[config.mk]
export PLATFORM = asap7
export DESIGN_NAME = alu_share_arb
export DESIGN_NICKNAME = d
export VERILOG_FILES = /design/src/rtl/alu_pkg.sv /design/src/rtl/alu.sv /design/src/rtl/alu_share_arb_rr_arbiter.sv /design/src/rtl/alu_share_arb.sv
export SDC_FILE = /design/constraint.sdc
export NUM_CORES = 1
export LEC_CHECK = 0
export BUFFER_PORTS_ARGS = -buffer_cell BUFx4_ASAP7_75t_R
export CORE_ASPECT_RATIO = 1.5
export CORE_MARGIN = 1
export CORE_UTILIZATION = 58
export CORNER = BC
export DETAILED_ROUTE_END_ITERATION = 8
export HOLD_SLACK_MARGIN = 3.0
export PLACE_DENSITY = 0.87
export SYNTH_ARGS = -nofsm -noshare
export SYNTH_HDL_FRONTEND = slang
export SYNTH_HIERARCHICAL = 1
export SYNTH_MINIMUM_KEEP_SIZE = 0
export SYNTH_SLANG_ARGS = --single-unit
[constraint.sdc]
# times in ps, capacitances in fF
create_clock -name i_clk -period 1090 [get_ports i_clk]
set_input_delay 0 -clock i_clk [delete_from_list [all_inputs] [get_ports i_clk]]
set_output_delay 0 -clock i_clk [all_outputs]
set_load 2 [all_outputs]
[src/rtl/alu_pkg.sv]
// ALU opcode encoding, opcode legality check and the arbiter FSM state type
// shared by the ALU and the requester-sharing wrapper.
package alu_pkg;

  localparam logic [3:0] ALU_ADD   = 4'd0;
  localparam logic [3:0] ALU_SUB   = 4'd1;
  localparam logic [3:0] ALU_SLL   = 4'd2;
  localparam logic [3:0] ALU_SLT   = 4'd3;
  localparam logic [3:0] ALU_SLTU  = 4'd4;
  localparam logic [3:0] ALU_XOR   = 4'd5;
  localparam logic [3:0] ALU_SRL   = 4'd6;
  localparam logic [3:0] ALU_SRA   = 4'd7;
  localparam logic [3:0] ALU_OR    = 4'd8;
  localparam logic [3:0] ALU_AND   = 4'd9;
  localparam logic [3:0] ALU_COPYB = 4'd10;

  typedef enum logic [1:0] {
    ARB_IDLE = 2'd0,
    ARB_EXEC = 2'd1,
    ARB_RESP = 2'd2
  } arb_state_e;

  function automatic logic alu_op_legal(input logic [3:0] op);
    case (op)
      ALU_ADD, ALU_SUB, ALU_SLL, ALU_SLT, ALU_SLTU, ALU_XOR,
      ALU_SRL, ALU_SRA, ALU_OR, ALU_AND, ALU_COPYB: return 1'b1;
      default:                                      return 1'b0;
    endcase
  endfunction

endpackage

[src/rtl/alu.sv]
// 32-bit combinational ALU; set-less-than results come from the externally
// supplied branch compare i_BrLT.
module alu
  import alu_pkg::*;
(
  input  logic [3:0]  i_alu_op,
  input  logic [31:0] i_op_a,
  input  logic [31:0] i_op_b,
  input  logic        i_BrLT,
  output logic [31:0] o_alu_data
);

  logic [4:0] shamt;
  assign shamt = i_op_b[4:0];

  always_comb begin
    o_alu_data = '0;
    case (i_alu_op)
      ALU_ADD:           o_alu_data = i_op_a + i_op_b;
      ALU_SUB:           o_alu_data = i_op_a - i_op_b;
      ALU_SLL:           o_alu_data = i_op_a << shamt;
      ALU_SLT, ALU_SLTU: o_alu_data = {31'b0, i_BrLT};
      ALU_XOR:           o_alu_data = i_op_a ^ i_op_b;
      ALU_SRL:           o_alu_data = i_op_a >> shamt;
      ALU_SRA:           o_alu_data = $signed(i_op_a) >>> shamt;
      ALU_OR:            o_alu_data = i_op_a | i_op_b;
      ALU_AND:           o_alu_data = i_op_a & i_op_b;
      ALU_COPYB:         o_alu_data = i_op_b;
      default:           o_alu_data = '0;
    endcase
  end

endmodule

[src/rtl/alu_share_arb_rr_arbiter.sv]
// Combinational round-robin arbiter: grants the first requester found searching
// upward from ptr_i+1 with wraparound; no grant when en_i is low.
module rr_arbiter #(
  parameter int unsigned N = 4,
  localparam int unsigned IW = $clog2(N)
) (
  input  logic [N-1:0]  req_i,
  input  logic [IW-1:0] ptr_i,
  input  logic          en_i,
  output logic [N-1:0]  gnt_o,
  output logic [IW-1:0] gnt_idx_o
);

  logic          found;
  logic [IW-1:0] idx;

  always_comb begin
    gnt_o     = '0;
    gnt_idx_o = '0;
    found     = 1'b0;
    idx       = '0;
    if (en_i) begin
      for (int unsigned i = 1; i <= N; i++) begin
        idx = IW'((32'(ptr_i) + i) % N);
        if (!found && req_i[idx]) begin
          found      = 1'b1;
          gnt_o[idx] = 1'b1;
          gnt_idx_o  = idx;
        end
      end
    end
  end

endmodule

[src/rtl/alu_share_arb.sv]
// Shares one ALU between NREQ requesters: round-robin accept, one execute cycle
// from latched operands, then a held, ID-tagged response until consumed.
module alu_share_arb
  import alu_pkg::*;
#(
  parameter int unsigned NREQ = 4,
  localparam int unsigned IDW = $clog2(NREQ)
) (
  input  logic                  i_clk,
  input  logic                  i_rst,
  input  logic [NREQ-1:0]       i_req_valid,
  output logic [NREQ-1:0]       o_req_ready,
  input  logic [NREQ-1:0][31:0] i_req_op_a,
  input  logic [NREQ-1:0][31:0] i_req_op_b,
  input  logic [NREQ-1:0][3:0]  i_req_alu_op,
  output logic                  o_rsp_valid,
  input  logic                  i_rsp_ready,
  output logic [31:0]           o_rsp_data,
  output logic [IDW-1:0]        o_rsp_id,
  output logic                  o_rsp_err,
  output logic                  o_busy
);

  arb_state_e     state_q, state_d;
  logic [IDW-1:0] rr_ptr_q, rr_ptr_d;
  logic [IDW-1:0] rsp_id_q, rsp_id_d;
  logic [31:0]    op_a_q, op_a_d;
  logic [31:0]    op_b_q, op_b_d;
  logic [3:0]     alu_op_q, alu_op_d;
  logic [31:0]    rsp_data_q, rsp_data_d;
  logic           rsp_err_q, rsp_err_d;

  logic [NREQ-1:0] gnt;
  logic [IDW-1:0]  gnt_idx;
  logic            arb_en;
  logic            accept;
  logic            br_lt;
  logic [31:0]     alu_data;

  assign arb_en = (state_q == ARB_IDLE);

  rr_arbiter #(
    .N(NREQ)
  ) u_rr_arbiter (
    .req_i    (i_req_valid),
    .ptr_i    (rr_ptr_q),
    .en_i     (arb_en),
    .gnt_o    (gnt),
    .gnt_idx_o(gnt_idx)
  );

  // The arbiter only grants valid requesters, so a grant is a handshake.
  assign accept = |gnt;

  always_comb begin
    br_lt = 1'b0;
    if (alu_op_q == ALU_SLT) begin
      br_lt = $signed(op_a_q) < $signed(op_b_q);
    end else if (alu_op_q == ALU_SLTU) begin
      br_lt = op_a_q < op_b_q;
    end
  end

  alu u_alu (
    .i_alu_op  (alu_op_q),
    .i_op_a    (op_a_q),
    .i_op_b    (op_b_q),
    .i_BrLT    (br_lt),
    .o_alu_data(alu_data)
  );

  always_ff @(posedge i_clk or posedge i_rst) begin
    if (i_rst) begin
      state_q <= ARB_IDLE;
    end else begin
      state_q <= state_d;
    end
  end

  always_comb begin
    state_d = state_q;
    case (state_q)
      ARB_IDLE: if (accept) state_d = ARB_EXEC;
      ARB_EXEC: state_d = ARB_RESP;
      ARB_RESP: if (i_rsp_ready) state_d = ARB_IDLE;
      default:  state_d = ARB_IDLE;
    endcase
  end

  always_comb begin
    o_req_ready = '0;
    o_rsp_valid = 1'b0;
    o_busy      = 1'b0;
    case (state_q)
      // Gate with reset so every output reads 0 while reset is held.
      ARB_IDLE: if (!i_rst) o_req_ready = gnt;
      ARB_EXEC: o_busy = 1'b1;
      ARB_RESP: begin
        o_rsp_valid = 1'b1;
        o_busy      = 1'b1;
      end
      default: ;
    endcase
  end

  always_comb begin
    rr_ptr_d   = rr_ptr_q;
    rsp_id_d   = rsp_id_q;
    op_a_d     = op_a_q;
    op_b_d     = op_b_q;
    alu_op_d   = alu_op_q;
    rsp_data_d = rsp_data_q;
    rsp_err_d  = rsp_err_q;
    if (accept) begin
      op_a_d   = i_req_op_a[gnt_idx];
      op_b_d   = i_req_op_b[gnt_idx];
      alu_op_d = i_req_alu_op[gnt_idx];
      rsp_id_d = gnt_idx;
      rr_ptr_d = gnt_idx;
    end
    if (state_q == ARB_EXEC) begin
      rsp_err_d  = !alu_op_legal(alu_op_q);
      rsp_data_d = rsp_err_d ? '0 : alu_data;
    end
  end

  always_ff @(posedge i_clk or posedge i_rst) begin
    if (i_rst) begin
      rr_ptr_q   <= IDW'(NREQ - 1);
      rsp_id_q   <= '0;
      op_a_q     <= '0;
      op_b_q     <= '0;
      alu_op_q   <= '0;
      rsp_data_q <= '0;
      rsp_err_q  <= 1'b0;
    end else begin
      rr_ptr_q   <= rr_ptr_d;
      rsp_id_q   <= rsp_id_d;
      op_a_q     <= op_a_d;
      op_b_q     <= op_b_d;
      alu_op_q   <= alu_op_d;
      rsp_data_q <= rsp_data_d;
      rsp_err_q  <= rsp_err_d;
    end
  end

  assign o_rsp_data = rsp_data_q;
  assign o_rsp_id   = rsp_id_q;
  assign o_rsp_err  = rsp_err_q;

endmodule

==> impl_metrics.env <==
export IMPL_status="completed"
export IMPL_grt_overflow=0
export IMPL_critPathCaptureType="register"
export IMPL_post_route_period_util=0.614
export IMPL_grt_busiest_layer="M3"
export IMPL_cts_buffers=9
export IMPL_num_io_pins=320
export IMPL_num_nets_final=3059
export IMPL_cp_max_fo=34
export IMPL_ys_types=51
export IMPL_grt_pass1_vias=22509
export IMPL_die_y_um=27.6
export IMPL_cpMaxStageDelayCell="OR3x1"
export IMPL_cts_htree_levels=3
export IMPL_synth_seq_cells=107
export IMPL_hold_viol_final=0
export IMPL_final_cell_mix="BUFx4, INVx1, NAND2x1"
export IMPL_drv_slew=0
export IMPL_vias_per_cell=8.42
export IMPL_worst_slew_pin_slew_ps=243
export IMPL_post_drt_wl_per_cell_um=2.72
export IMPL_worst_path_buf_inv=2
export IMPL_drtIter0Drc=852
export IMPL_clockBufferDepth=2
export IMPL_path_delay_family="buffers and inverters"
export IMPL_drc=0
export IMPL_criticalPathCategory="reg -> reg"
export IMPL_synth_top_area_share=0.160
export IMPL_synthArstFlopShare=1.00
export IMPL_worstPathRequired_ps=1121
export IMPL_n_antenna_cell=0
export IMPL_maxCapViolations=0
export IMPL_gp_congestion=0.733
export IMPL_synthTopCellsByArea="DFFASRHQNx1, OA211x2, NAND2x1"
export IMPL_arrival_ps=700
export IMPL_cts_sinks=107
export IMPL_final_setup_viol_count=0
export IMPL_syn_area_um2=253
export IMPL_cts_resized_gates=0
export IMPL_synth_ff_type="DFFASRHQNx1"
export IMPL_initial_core_util=0.586
export IMPL_vias=25007
export IMPL_m4_usage=0.0752
export IMPL_firstDrtPassIters=7
export IMPL_m3_usage=0.377
export IMPL_cp_cell_sequence="INVx1, INVx1, OR3x1, AND2x2, XNOR2x2, FAx1, AOI21x1, AO22x1, AO32x1, AO21x1, AO221x1, AO21x1, XOR2x2, AO221x1, AO22x1"
export IMPL_m2_usage=0.335
export IMPL_maxSlewHeadroom=0.239
export IMPL_max_freq_mhz=1490
export IMPL_die_area_um2=526
export IMPL_root_buffer="BUFx8"
export IMPL_grt_usage=0.180
export IMPL_setup_tns_ps=0
export IMPL_clk_latency_ps=47
export IMPL_rsz0062_at_grt="no"
export IMPL_die_x_um=19.1
export IMPL_coreArea_um2=432
export IMPL_synth_largest_area_cell="DFFASRHQNx1"
export IMPL_ff_latch_area_um2=40.6
export IMPL_synthCells=2309
export IMPL_start_kind="register"
export IMPL_min_period_ps=670
export IMPL_fin_util=0.697
export IMPL_multi_input_area_um2=184
export IMPL_numPortBuffers=319
export IMPL_finClkSkew_ps=4.04
export IMPL_wirelength_um=8070
export IMPL_clkTransAtPathRegs_ps=16
export IMPL_grt_pass1_wl_um=12000
export IMPL_critPathMaxStageDelay_ps=114
export IMPL_dp_cells=2750
export IMPL_detail_route_antenna_nets=0
export IMPL_fillers=1981
export IMPL_areaGrowthSynthToFinish_pct=18.9
export IMPL_cts_tree="done"
export IMPL_rows=94
export IMPL_grt_max_degree=129
export IMPL_avgSynthCellArea_um2=0.110
export IMPL_min_path_type="in -> async"
export IMPL_layout_cells_non_filler=2971
export IMPL_dp_hpwl_um=6170
export IMPL_cts_setup_buffers=0
export IMPL_final_common_cell="BUFx4"
export IMPL_synth_seq_area_share=0.160
export IMPL_ys_warn_count=34
export IMPL_drive_above_1_share=0.417
[metrics by stage]
step           hold slack, ps  setup slack [ps]  cell area (um2)
2_1_floorplan           -4.70               654              258
3_3_place_gp             11.6               449              283
3_5_place_dp             12.0               442              283
4_1_cts                  3.71               436              301
5_1_grt                  5.41               410              301
6_report                 6.08               420              301
[metal layers]
| layer | vias up | wire length (um) | share of wire |
|---|---|---|---|
| M1 | 8951 | - | - |
| M2 | 12810 | 2130 | 0.26 |
| M3 | 2737 | 3980 | 0.49 |
| M4 | 469 | 1270 | 0.16 |
| M5 | 28 | 669 | 0.083 |
| M6 | 12 | 10 | 0.0012 |
| M7 | - | 23 | 0.0028 |
[logic make-up (layout without fill, tap and decap cells)]
logic type | Yosys count | after routing | synth area share
xor+xnor | 111 | 111 | 0.0712
flops | 107 | 107 | 0.160
other cells | 1 | 107 | 0.000173
compound gates | 840 | 840 | 0.387
buf+inv | 506 | 874 | 0.111
simple gates | 725 | 725 | 0.261
fa+ha+maj | 19 | 19 | 0.0101
[worst min-delay path, stage by stage]
cell	delay, ps
BUFx2	11
BUFx4	17
INVx2	44
[flip-flops by register name, indices dropped and copies added, names as in the netlist]
register    cells
rr_ptr_q        2
op_b_q         32
alu_op_q        4
o_rsp_err       1
op_a_q         32
o_rsp_id        2
o_rsp_data     32
state_q         2
[cell usage after synthesis, types with 58 or more instances]
cell type and instances:
INVx1 318, NAND2x1 221, AO21x1 216, OA211x2 199, BUFx2 175, AND2x2 125, OR3x1 122, DFFASRHQNx1 107
OAI21x1 104, NOR2x1 102, XNOR2x2 65, OA21x2 59, AO221x1 58
[final timing paths]
check / start / endpoint / slack [ps] / cells past startpoint
max in group asynchronous: i_rst / rr_ptr_q[0]$_DFFE_PP1P_ / 950 / 4
worst max-delay path: alu_op_q[0]$_DFFE_PP0P_ / o_rsp_data[18]$_DFFE_PP0P_ / 420 / 15
worst min-delay path: i_rst / op_a_q[10]$_DFFE_PP0P_ / 6 / 3
min in group i_clk: i_req_op_b[76] / op_b_q[12]$_DFFE_PP0P_ / 7 / 6
worst max register to register: alu_op_q[0]$_DFFE_PP0P_ / o_rsp_data[18]$_DFFE_PP0P_ / 420 / 15
worst min register to register: op_a_q[4]$_DFFE_PP0P_ / op_a_q[4]$_DFFE_PP0P_ / 39 / 1
[final cells by class]
| class | instances | area share |
|---|---|---|
| clock buffers | 10 | 0.00601 |
| multi-input cells | 1695 | 0.613 |
| inverters | 320 | 0.0469 |
| well taps | 188 | 0.0182 |
| tie cells | 107 | 0.0156 |
| flip-flops and latches | 107 | 0.135 |
| clock inverters | 5 | 0.00310 |
| repair buffers | 539 | 0.163 |
[timing repair]
item | 4_1_cts | 5_1_grt
hold buffers | 206 | 0
hold endpoints to repair | 76 | 0
setup endpoints to repair | 0 | 0
Power is not shown: default switching activity piles up to over one toggle a cycle in this logic, so the estimate is an artifact.
